### src/rtl/lg_pkg.sv
// rtl/lg_pkg.sv - gate op encodings, op type and identity helpers for the gate array
package lg_pkg;

  localparam int OP_W = 3;

  typedef enum logic [1:0] {
    GATE_AND  = 2'b00,
    GATE_OR   = 2'b01,
    GATE_XOR  = 2'b10,
    GATE_ZERO = 2'b11
  } gate_fn_e;

  // Bit 2 inverts the reduced result; bits 1:0 pick the reduction.
  typedef struct packed {
    logic     inv;
    gate_fn_e fn;
  } gate_op_t;

  localparam gate_op_t OP_RESET = '{inv: 1'b0, fn: GATE_AND};

  // Value a reduction yields over an empty operand set.
  function automatic logic identity_value(input gate_fn_e fn);
    return (fn == GATE_AND);
  endfunction

  // Channel k powers up as an AND over its lowest min(k+2, n_in) inputs.
  function automatic logic [15:0] default_mask(input int k, input int n_in);
    int w;
    w = (k + 2 < n_in) ? k + 2 : n_in;
    return 16'((32'd1 << w) - 32'd1);
  endfunction

endpackage

### src/rtl/lg_gate_eval.sv
// rtl/lg_gate_eval.sv - combinational masked AND/OR/XOR reduction with optional invert
module lg_gate_eval
  import lg_pkg::*;
#(
  parameter int N_IN = 4
) (
  input  logic [N_IN-1:0] data,
  input  logic [N_IN-1:0] mask,
  input  gate_op_t        op,
  output logic            y
);

  logic acc;

  always_comb begin
    acc = identity_value(op.fn);
    for (int i = 0; i < N_IN; i++) begin
      if (mask[i]) begin
        case (op.fn)
          GATE_AND: acc = acc & data[i];
          GATE_OR:  acc = acc | data[i];
          GATE_XOR: acc = acc ^ data[i];
          default:  acc = 1'b0;
        endcase
      end
    end
    y = acc ^ op.inv;
  end

endmodule

### src/rtl/lg_gate_array.sv
// rtl/lg_gate_array.sv - configurable multi-channel gate array with 2-entry result FIFO
module lg_gate_array
  import lg_pkg::*;
#(
  parameter int N_IN     = 4,
  parameter int CHANNELS = 3
) (
  input  logic                clk,
  input  logic                rst_n,
  input  logic                cfg_we,
  input  logic [2:0]          cfg_ch,
  input  logic [OP_W-1:0]     cfg_op,
  input  logic [N_IN-1:0]     cfg_mask,
  output logic                cfg_err,
  input  logic                in_valid,
  output logic                in_ready,
  input  logic [N_IN-1:0]     in_data,
  output logic                out_valid,
  input  logic                out_ready,
  output logic [CHANNELS-1:0] out_y
);

  localparam logic [3:0] CH_LIMIT = 4'(CHANNELS);

  logic                cfg_hit;
  logic [CHANNELS-1:0] y_eval;

  assign cfg_hit = cfg_we && ({1'b0, cfg_ch} < CH_LIMIT);

  // Evaluation reads the registered config, so a same-cycle write only affects later vectors.
  for (genvar k = 0; k < CHANNELS; k++) begin : g_ch
    localparam logic [15:0] DEF_MASK = default_mask(k, N_IN);

    gate_op_t        op_q;
    logic [N_IN-1:0] mask_q;

    always_ff @(posedge clk or negedge rst_n) begin
      if (!rst_n) begin
        op_q   <= OP_RESET;
        mask_q <= DEF_MASK[N_IN-1:0];
      end else if (cfg_hit && (cfg_ch == 3'(k))) begin
        op_q   <= gate_op_t'(cfg_op);
        mask_q <= cfg_mask;
      end
    end

    lg_gate_eval #(.N_IN(N_IN)) u_eval (
      .data (in_data),
      .mask (mask_q),
      .op   (op_q),
      .y    (y_eval[k])
    );
  end

  always_ff @(posedge clk or negedge rst_n) begin
    if (!rst_n) begin
      cfg_err <= 1'b0;
    end else begin
      cfg_err <= cfg_we && ({1'b0, cfg_ch} >= CH_LIMIT);
    end
  end

  logic [CHANNELS-1:0] fifo_mem [2];
  logic                wr_ptr;
  logic                rd_ptr;
  logic [1:0]          count;
  logic                push;
  logic                pop;

  assign in_ready  = (count < 2'd2);
  assign out_valid = (count != 2'd0);
  assign out_y     = fifo_mem[rd_ptr];
  assign push      = in_valid && in_ready;
  assign pop       = out_valid && out_ready;

  // Entries are cleared on reset so out_y reads zero until a result is stored.
  always_ff @(posedge clk or negedge rst_n) begin
    if (!rst_n) begin
      fifo_mem[0] <= '0;
      fifo_mem[1] <= '0;
      wr_ptr      <= 1'b0;
      rd_ptr      <= 1'b0;
      count       <= 2'd0;
    end else begin
      if (push) begin
        fifo_mem[wr_ptr] <= y_eval;
        wr_ptr           <= ~wr_ptr;
      end
      if (pop) begin
        rd_ptr <= ~rd_ptr;
      end
      case ({push, pop})
        2'b10:   count <= count + 2'd1;
        2'b01:   count <= count - 2'd1;
        default: count <= count;
      endcase
    end
  end

endmodule

### config.mk
export PLATFORM = asap7
export DESIGN_NAME = lg_gate_array
export DESIGN_NICKNAME = d
export VERILOG_FILES = /design/src/rtl/lg_pkg.sv /design/src/rtl/lg_gate_eval.sv /design/src/rtl/lg_gate_array.sv
export SDC_FILE = /design/constraint.sdc
export NUM_CORES = 1
export LEC_CHECK = 0
export BUFFER_PORTS_ARGS = -buffer_cell BUFx2_ASAP7_75t_R
export CAP_MARGIN = 20
export CORE_UTILIZATION = 60
export CORNER = BC
export DETAILED_ROUTE_END_ITERATION = 16
export PLACE_DENSITY_LB_ADDON = 0.2
export SETUP_SLACK_MARGIN = 30.0
export SLEW_MARGIN = 20
export SYNTH_ARGS = -nofsm -noshare
export SYNTH_HDL_FRONTEND = slang
export SYNTH_SLANG_ARGS = --single-unit
### constraint.sdc
# times in ps, capacitances in fF
create_clock -name clk -period 375 [get_ports clk]
set_clock_uncertainty 5 [all_clocks]
set_input_delay 112.5 -clock clk [delete_from_list [all_inputs] [get_ports clk]]
set_output_delay 112.5 -clock clk [all_outputs]
set_load 5 [all_outputs]
==> out/qor.yml, run 1 <==
hold_viol: 0
crit_path_frequent_cell: "OR4x1"
wire_per_inst_um: 1.625
cp_cell_sequence: "BUFx2, INVx2, OR4x1, OA222x2, OA211x2, OR4x1, AO22x1, XOR2x2, OA21x2"
grt_pass1_wl_um: 984
reg2reg_to: "fifo_mem[5]"
p_int_mw: 0.3890
fillers: 318
cts-buffers-inserted: 5
diodes: 0
netlist_area_um2: 33.46
syn2layout_area_growth_pct: 13.60
firstDrtPassIters: 2
clk_latency_ps: 38
synth_cell_types: 41
required_ps: 394
r2r_slack_ps: 106
num_rows: 27
clockBufferDepth: 2
postCtsHoldBufs: 0
critPathKind: "in2reg"
root_buffer: "BUFx2"
status: "completed"
hold_path_class: "reg2reg"
post-route-util_pct: 70.48
startpoint_type: "input port"
slew_headroom_pct: 62.37
dieHeight_um: 9.467
maxCapViolations: 0
clock.fmax_mhz: 3282
start_util_pct: 62.04
ys_warn_count: 1
fin_crit_ps: 304.7
irDropWorstVdd_mv: 2.897
setup_violations: 0
yosys.area.top_type: "DFFASRHQNx1"
hpwl_um: 437.7
viasPerCell: 6.775
endpoint_kind: "flop"
regArea_um2: 12.13
ios: 25
die_w_um: 9.467
rr_worst_depth: 7
setup-tns-final_ps: 0
synth_top_flop_cell: "DFFASRHQNx1"
synthArstFlopShare_pct: 100.0
synth_most_common_cell: "OA21x2"
fin_nets: 319
rsz0062_at_grt: "false"
worst_slack_ps: 70.32
grt_overflow_total: 0
power_leakage_nw: 19.71
grt_max_degree: 33
cp-endpoint: "fifo_mem[5]"
holdCritStartpoint: "count[0]"
avgSynthCellArea_um2: 0.1344
h-tree-depth: 2
synth_cells: 249
gp_congestion: 0.5482
tightest_slew_ps: 120.4
route.detailed.drc: 0
p_sw_mw: 0.2349
slowest_delay_ps: 30
slew_viol_final: 0
ctsResizeCount: 0
grt_use_total_pct: 8.529
swShare_pct: 37.65
grt_pass1_vias: 2229
clkTransAtPathRegs_ps: 24
clockPowerShare_pct: 17.7
drive_gt1_share_pct: 35.88
crit_fanout: 11
ys_top_cells_by_area: "DFFASRHQNx1, OA21x2, NAND2x1"
core_um2: 53.93
cts_tree: "done"
multi_input_area_um2: 18.76
io_buffers: 24
dp_slack_ps: 33.69
postCtsSetupRepairBufs: 0
critPathArrivalTime_ps: 324
power_frac_seq_pct: 37.1
ys_ff_latch: 32
drt-initial-drc-count: 52
num_vias: 2405
pwr_density_cell_nw_per_um2: 16410
power_frac_comb_pct: 45.2
r2r_start: "g_ch[2].op_q[1]"
finalCritPeriodShare_pct: 81.25
ys_seq_area_share_pct: 36.25
holdWs_ps: 41.60
crit_start: "in_data[1]"
slowest_stage: "OA211x2"
die_area_um2: 89.62
totalWireLength_um: 577
synth_top_area_share_pct: 36.25
synth_common_cells: "OA21x2, NAND2x1, DFFASRHQNx1"
clock_sinks: 32
postRouteAntennaNets: 0
metrics by stage:
stage	power (mW)	cell area (um2)	instances
2_1_floorplan	0.4830	34.82	280
3_5_place_dp	0.5161	37.00	347
4_1_cts	0.6242	38.01	355
5_1_grt	0.6438	38.01	355
3_3_place_gp	0.5128	37.00	347
6_report	0.6239	38.01	355
cells in the final DEF (no fill, tap or decap), types with 4 or more instances in the layout:
cell,n
AND3x1,7
AND2x2,7
DFFASRHQNx1,32
OA211x2,6
INVx1,29
BUFx2,29
TIEHIx1,32
AND4x1,4
OR3x1,10
AO21x1,8
NOR2x1,11
NAND2x1,35
OAI21x1,4
OA21x2,37
state kept, by name (all words and copies together), names as in the netlist:
register,count
rd_ptr,1
wr_ptr,1
g_ch.mask_q,12
cfg_err,1
count,2
fifo_mem,6
g_ch.op_q,9
power groups by stage:
stage | Clock (mW) | Combinational, mW | Sequential, mW
floorplan | 0 | 0.269 | 0.214
global placement | 0 | 0.278 | 0.234
detailed placement | 0 | 0.281 | 0.235
CTS | 0.111 | 0.282 | 0.231
global route | 0.115 | 0.294 | 0.235
finish | 0.110 | 0.282 | 0.232
worst min path at each step:
stage,slack (ps),end,cells after the start
floorplan,39,count[1],1
global placement,40,count[1],1
detailed placement,42,count[1],1
CTS,42,count[1],1
global route,44,count[1],1
finish,42,count[1],1
worst max-delay path: cells and delay by family:
family          cells  cell delay [ps]
buf+inv             2               37
compound gates      4               92
simple gates        2               53
xor+xnor            1               25
final cells by class:
cell class / count / area share [%]
inverters: 31 / 3.644
well taps: 54 / 4.143
flip-flops and latches: 32 / 31.91
repair buffers: 24 / 4.603
multi-input cells: 174 / 49.37
clock buffers: 8 / 2.647
tie cells: 32 / 3.682
layer usage:
| metal | wire (um) | up-vias | track usage, % |
|---|---|---|---|
| M7 | 0 | - | 0 |
| M1 | - | 931 | - |
| M6 | 0 | 0 | 0 |
| M4 | 52 | 17 | 2.960 |
| M2 | 234 | 1322 | 19.91 |
| M5 | 15 | 0 | 2.127 |
| M3 | 275 | 135 | 16.65 |
logic make-up after synthesis:
family                 Yosys count  synth area share (%)
AO/OA/AOI/OAI                   78                 28.10
buffers and inverters           42                 7.538
XOR/XNOR                         4                 1.917
flip-flops                      32                 36.25
other                            1                0.1307
AND/OR/NAND/NOR                 92                 26.06
(Power assumes the default switching activity.)
==> run 2, diff against run 1 <==
ABC_AREA = 1   (was unset)
CORE_UTILIZATION = 59   (was 60)
clock period = 300 ps   (was 375 ps; I/O delays follow)
==> run 2 against run 1 <==
  * Via count shrank 8.6%
  * Synthesized cell count down 2.8%
  * Worst setup slack worse by 37 ps
  * Sequential share of layout area fell by 0.30 points
  * Final cell count up 4.2%
  * Area after synthesis fell by 4.1%
  * First-iteration DRC count shrank 62%
  * Largest cell class unchanged
==> out/qor.yml, run 2 <==
status: "completed"  # unchanged
critPathArrivalTime_ps: 284  # was 324 ps
grt_overflow_total: 0  # unchanged
largest_register_ffs: 12  # unchanged
core_um2: 53.54  # was 53.93 um2
hold_path_class: "reg2reg"  # unchanged
syn2layout_area_growth_pct: 19.64  # was 13.60%
p_total_mw: 0.8430  # was 0.6239 mW
r2r_start: "g_ch[1].mask_q[0]"  # was g_ch[2].op_q[1]
multi_input_area_um2: 16.13  # was 18.76 um2
ys_top_cells_by_area: "DFFASRHQNx1, AOI21x1, NOR2x1"  # was DFFASRHQNx1, OA21x2, NAND2x1
io_buffers: 24  # unchanged
holdWs_ps: 43.36  # was 41.60 ps
worst_slack_ps: 33.16  # was 70.32 ps
dp_slack_ps: -16.18  # was 33.69 ps
viasPerCell: 5.943  # was 6.775
cts-buffers-inserted: 5  # unchanged
gp_congestion: 0.5614  # was 0.5482
reg2reg_to: "fifo_mem[4]"  # was fifo_mem[5]
top_register: "g_ch.mask_q"  # unchanged
synth_top_flop_cell: "DFFASRHQNx1"  # unchanged
ios: 25  # unchanged
die_w_um: 9.373  # was 9.467 um
grt_pass1_wl_um: 896  # was 984 um
synth_cells: 242  # was 249
drt-initial-drc-count: 20  # was 52
netlist_area_um2: 32.08  # was 33.46 um2
slew_viol_final: 0  # unchanged
synth_most_common_cell: "NOR2x1"  # was OA21x2
synth_top_area_share_pct: 37.82  # was 36.25%
clk_latency_ps: 37  # was 38 ps
regArea_um2: 12.13  # unchanged
fin_nets: 334  # was 319
clock.fmax_mhz: 3748
slew_headroom_pct: 63.95  # was 62.37%
critPathKind: "in2reg"  # unchanged
power_leakage_nw: 18.14  # was 19.71 nW
setup_violations: 0  # unchanged
finalCritPeriodShare_pct: 88.95
rsz0062_at_grt: "true"  # was false
start_util_pct: 59.91  # was 62.04%
drive_gt1_share_pct: 29.75  # was 35.88%
root_buffer: "BUFx2"  # unchanged
avgSynthCellArea_um2: 0.1325  # was 0.1344 um2
crit_fanout: 2  # was 11
tightest_slew_ps: 115.4  # was 120.4 ps
firstDrtPassIters: 2  # unchanged
design_area_um2: 38.37  # was 38.01 um2
cts_tree: "done"  # unchanged
hpwl_um: 400.5  # was 437.7 um
ys_ff_latch: 32  # unchanged
synth_cell_types: 27  # was 41
num_vias: 2199  # was 2405
wire_per_inst_um: 1.432  # was 1.625 um
grt_pass1_vias: 2075  # was 2229
fillers: 297  # was 318
maxCapViolations: 0  # unchanged
irDropWorstVdd_mv: 4.067  # was 2.897 mV
die_area_um2: 87.85  # was 89.62 um2
pwr_density_cell_nw_per_um2: 21970  # was 16410 nW/um2
hold_viol: 0  # unchanged
route.detailed.drc: 0  # unchanged
synth_common_cells: "NOR2x1, INVx1, DFFASRHQNx1"  # was OA21x2, NAND2x1, DFFASRHQNx1
reg_top3: "g_ch.mask_q (12), g_ch.op_q (9), fifo_mem (6)"  # unchanged
place_area_um2: 35.90  # was 37.00 um2
hold_path_end: "fifo_mem[3]"  # was count[1]
endpoint_kind: "flop"  # unchanged
h-tree-depth: 2  # unchanged
most-common-layout-cells: "INVx1, DFFASRHQNx1, TIEHIx1"  # was OA21x2, NAND2x1, DFFASRHQNx1, TIEHIx1
clock_sinks: 32  # unchanged
rr_worst_depth: 16  # was 7
postRouteAntennaNets: 0  # unchanged
grt_use_total_pct: 7.958  # was 8.529%
yosys.area.top_type: "DFFASRHQNx1"  # unchanged
ys_warn_count: 1  # unchanged
clkTransAtPathRegs_ps: 20  # was 24 ps
r2r_slack_ps: 34  # was 106 ps
clockBufferDepth: 2  # unchanged
diodes: 0  # unchanged
required_ps: 317  # was 394 ps
holdCritStartpoint: "fifo_mem[3]"  # was count[0]
hold_depth: 3  # was 1
num_rows: 27  # unchanged
synthArstFlopShare_pct: 100.0  # unchanged
grt_max_degree: 33  # unchanged
fin_crit_ps: 266.8
startpoint_type: "input port"  # unchanged
dieHeight_um: 9.373  # was 9.467 um
ys_seq_area_share_pct: 37.82  # was 36.25%
totalWireLength_um: 530  # was 577 um
[run 2: critical path, cell delays in order]
cell and delay (ps):
BUFx6f 12, INVx8 6, NOR2x2 8, NOR2x2 11, NOR2x2 10, AOI21x1 15
NOR2x2 14, INVx2 7, AOI21x1 9, AOI21x1 11, NOR2x1 9, OAI21x1 15
INVx2 8, NAND2x1 9, AOI21x1 9, OAI21x1 13, XOR2x1 13, AOI21x1 10
[run 2: power breakdown]
group | switching, mW | leakage (nW) | internal, mW
clock | 0.0531 | 0.457 | 0.0458
combinational | 0.258 | 13.9 | 0.220
sequential | 0.0517 | 3.75 | 0.214
[run 2: metal layers]
| layer | vias up | wire (um) | track usage [%] |
|---|---|---|---|
| M1 | 876 | - | - |
| M2 | 1190 | 200 | 17.65 |
| M3 | 114 | 262 | 15.90 |
| M4 | 19 | 50 | 3.002 |
| M5 | 0 | 16 | 2.305 |
| M6 | 0 | 0 | 0 |
| M7 | - | 0 | 0 |
[run 2: area by class of cell]
class | instances | share of cell area (%)
Timing Repair Buffer | 48 | 10.52
Clock buffer | 8 | 1.786
Sequential cell | 32 | 31.61
Tie cell | 32 | 3.647
Inverter | 44 | 6.307
Multi-Input combinational cell | 152 | 42.02
Tap cell | 54 | 4.103
[run 2: repair_timing]
| action | in CTS | in global routing |
|---|---|---|
| hold buffers | 0 | 0 |
| pin swaps | 8 | 11 |
| setup buffers | 3 | 14 |
| gates resized for setup | 1 | 6 |
| endpoints found under the setup margin | 4 | 6 |
[run 2: per-stage QoR]
stage / instances / TNS [ps] / util [%]
CTS: 356 / 0 / 68.95
floorplan: 273 / 0 / -
finish: 370 / 0 / 71.68
global placement: 345 / -58.76 / 67.05
detailed placement: 345 / -75.65 / 67.05
global route: 370 / 0 / 71.68
[run 2: kinds of logic after synthesis]
group / share of synthesized area [%]
flops: 37.82
other cells: 0.1364
buf+inv: 12.50
xor+xnor: 3.591
simple gates: 16.95
compound gates: 29.00
[run 2: how the worst max path moves through the flow]
stage / endpoint / from / slack, ps / depth (start not counted)
4_1_cts: fifo_mem[1] / in_data[0] / 30 / 17
3_5_place_dp: fifo_mem[3] / in_data[0] / -16 / 18
2_1_floorplan: fifo_mem[0] / in_data[0] / 19 / 16
6_report: fifo_mem[4] / in_data[0] / 33 / 18
3_3_place_gp: fifo_mem[3] / in_data[0] / -14 / 17
5_1_grt: fifo_mem[3] / g_ch[0].op_q[1] / 25 / 18
==> run 3, diff against run 2 <==
CORE_UTILIZATION = 45   (was 59)
SKIP_CTS_REPAIR_TIMING = 1   (was unset)
==> run 3 against run 2 <==
  * Design area shrank 0.68%
  * Sequential cell count is the same
  * Fmax shrank 0.86%
  * Critical path depth shrank 1
  * Register-to-register slack lost 3 ps
  * Largest cell class unchanged
==> out/qor.yml, run 3 (synthesis gave the netlist of run 2 again) <==
num_vias: 2207  # was 2199
slowest_stage: "DFFASRHQNx1"  # was AOI21x1
crit_path_frequent_cell: "AOI21x1"  # unchanged
grt_overflow_total: 0  # unchanged
status: "completed"  # unchanged
hold_depth: 3  # unchanged
core_um2: 67.80  # was 53.54 um2
die_w_um: 10.44  # was 9.373 um
drive_gt1_share_pct: 28.94  # was 29.75%
gp_congestion: 0.5123  # was 0.5614
cp_cell_sequence: "BUFx6f, AND2x4, NOR2x2, NOR2x2, AOI21x1, NOR2x2, INVx2, AOI21x1, AOI21x1, NOR2x1, OAI21x1, INVx2, NAND2x1, AOI21x1, OAI21x1, XOR2x1, AOI21x1"  # was BUFx6f, INVx8, NOR2x2, NOR2x2, NOR2x2, AOI21x1, NOR2x2, INVx2, AOI21x1, AOI21x1, NOR2x1, OAI21x1, INVx2, NAND2x1, AOI21x1, OAI21x1, XOR2x1, AOI21x1
reg_top3: "g_ch.mask_q (12), g_ch.op_q (9), fifo_mem (6)"  # unchanged
cts_tree: "done"  # unchanged
irDropWorstVdd_mv: 4.741  # was 4.067 mV
fin_crit_ps: 269.1  # was 266.8 ps
regArea_um2: 12.13  # unchanged
slowest_delay_ps: 51  # was 15 ps
top_register: "g_ch.mask_q"  # unchanged
required_ps: 320  # was 317 ps
diodes: 0  # unchanged
totalWireLength_um: 563  # was 530 um
setup_violations: 0  # unchanged
critPathArrivalTime_ps: 289  # was 284 ps
clock_sinks: 32  # unchanged
root_buffer: "BUFx2"  # unchanged
largest_register_ffs: 12  # unchanged
maxCapViolations: 0  # unchanged
grt_pass1_wl_um: 922  # was 896 um
h-tree-depth: 2  # unchanged
die_area_um2: 109.0  # was 87.85 um2
dp_slack_ps: -17.93  # was -16.18 ps
hpwl_um: 436.1  # was 400.5 um
grt_use_total_pct: 6.520  # was 7.958%
firstDrtPassIters: 2  # unchanged
syn2layout_area_growth_pct: 18.82  # was 19.64%
clockBufferDepth: 2  # unchanged
start_util_pct: 47.31  # was 59.91%
tightest_slew_ps: 120.6  # was 115.4 ps
hold_viol: 0  # unchanged
viasPerCell: 5.949  # was 5.943
cts-buffers-inserted: 5  # unchanged
holdWs_ps: 43.29  # was 43.36 ps
grt_max_degree: 33  # unchanged
fillers: 370  # was 297
multi_input_area_um2: 16.13  # unchanged
finalCritPeriodShare_pct: 89.72  # was 88.95%
num_rows: 30  # was 27
rr_worst_depth: 17  # was 16
crit_fanout: 4  # was 2
ios: 25  # unchanged
postRouteAntennaNets: 0  # unchanged
io_buffers: 24  # unchanged
startpoint_type: "flop"  # was input port
fin_nets: 329  # was 334
most-common-layout-cells: "DFFASRHQNx1, TIEHIx1, INVx1, AO21x1, NOR2x1"  # was INVx1, DFFASRHQNx1, TIEHIx1
power_leakage_nw: 17.80  # was 18.14 nW
slew_headroom_pct: 62.32  # was 63.95%
wire_per_inst_um: 1.518  # was 1.432 um
hold_path_class: "reg2reg"  # unchanged
clk_latency_ps: 38  # was 37 ps
clock.fmax_mhz: 3715  # was 3748 MHz
rsz0062_at_grt: "true"  # unchanged
slew_viol_final: 0  # unchanged
grt_pass1_vias: 2144  # was 2075
pwr_density_cell_nw_per_um2: 21970  # about the same
route.detailed.drc: 0  # unchanged
worst_slack_ps: 30.85  # was 33.16 ps
endpoint_kind: "flop"  # unchanged
critPathKind: "reg2reg"  # was in2reg
drt-initial-drc-count: 17  # was 20
clkTransAtPathRegs_ps: 23  # was 20 ps
dieHeight_um: 10.44  # was 9.373 um
==> run 3: cell types whose count changed in the layout (fill, tap and decap cells not counted) <==
cell	previous run	this run
BUFx6f	3	2
BUFx3	22	17
INVx1	32	31
INVx2	7	8
BUFx4f	0	1
BUFx2	30	29
INVx4	2	3
==> run 3: worst paths after layout <==
| path | to | slack (ps) | startpoint |
|---|---|---|---|
| worst min-delay path | fifo_mem[5] | 43 | fifo_mem[5] |
| worst max register to register | fifo_mem[3] | 31 | g_ch[0].op_q[1] |
| min in group asynchronous | g_ch[0].mask_q[2] | 65 | rst_n |
| worst min register to register | fifo_mem[5] | 43 | fifo_mem[5] |
| worst max-delay path | fifo_mem[3] | 31 | g_ch[0].op_q[1] |
| max in group asynchronous | g_ch[2].mask_q[3] | 176 | rst_n |
==> run 3: area by class of cell <==
type,count,area share (%)
multi-input combinational,152,42.31
sequential,32,31.83
timing repair buffer,43,9.373
inverter,44,6.389
tap,60,4.591
tie,32,3.673
clock buffer,7,1.607
clock inverter,1,0.2295
==> run 3: through the flow <==
step / instances / setup TNS [ps] / util [%] / power (mW) / instance area, um2
floorplan: 273 / 0 / - / 0.6743 / 33.65
global placement: 351 / -66.40 / 53.20 / 0.7114 / 36.07
detailed placement: 351 / -82.77 / 53.20 / 0.7168 / 36.07
CTS: 359 / 0 / 54.24 / 0.8161 / 36.77
global route: 371 / 0 / 56.22 / 0.8686 / 38.11
finish: 371 / 0 / 56.22 / 0.8374 / 38.11
==> run 3: where the power goes <==
| group | internal (mW) | switching (mW) |
|---|---|---|
| clock | 0.0437 | 0.0580 |
| sequential | 0.214 | 0.0539 |
| combinational | 0.214 | 0.254 |
==> run 3: layer usage <==
metal / wire length [um] / track usage, %
M4: 40 / 1.763
M6: 0 / 0
M5: 19 / 2.253
M7: 0 / 0
M2: 210 / 14.05
M3: 292 / 13.66
==> run 3: worst max-delay path: cells and delay by family, from the launching register on <==
family,cells,cell delay [ps]
compound gates,7,85
simple gates,6,66
flops,1,51
buf+inv,3,35
xor+xnor,1,12
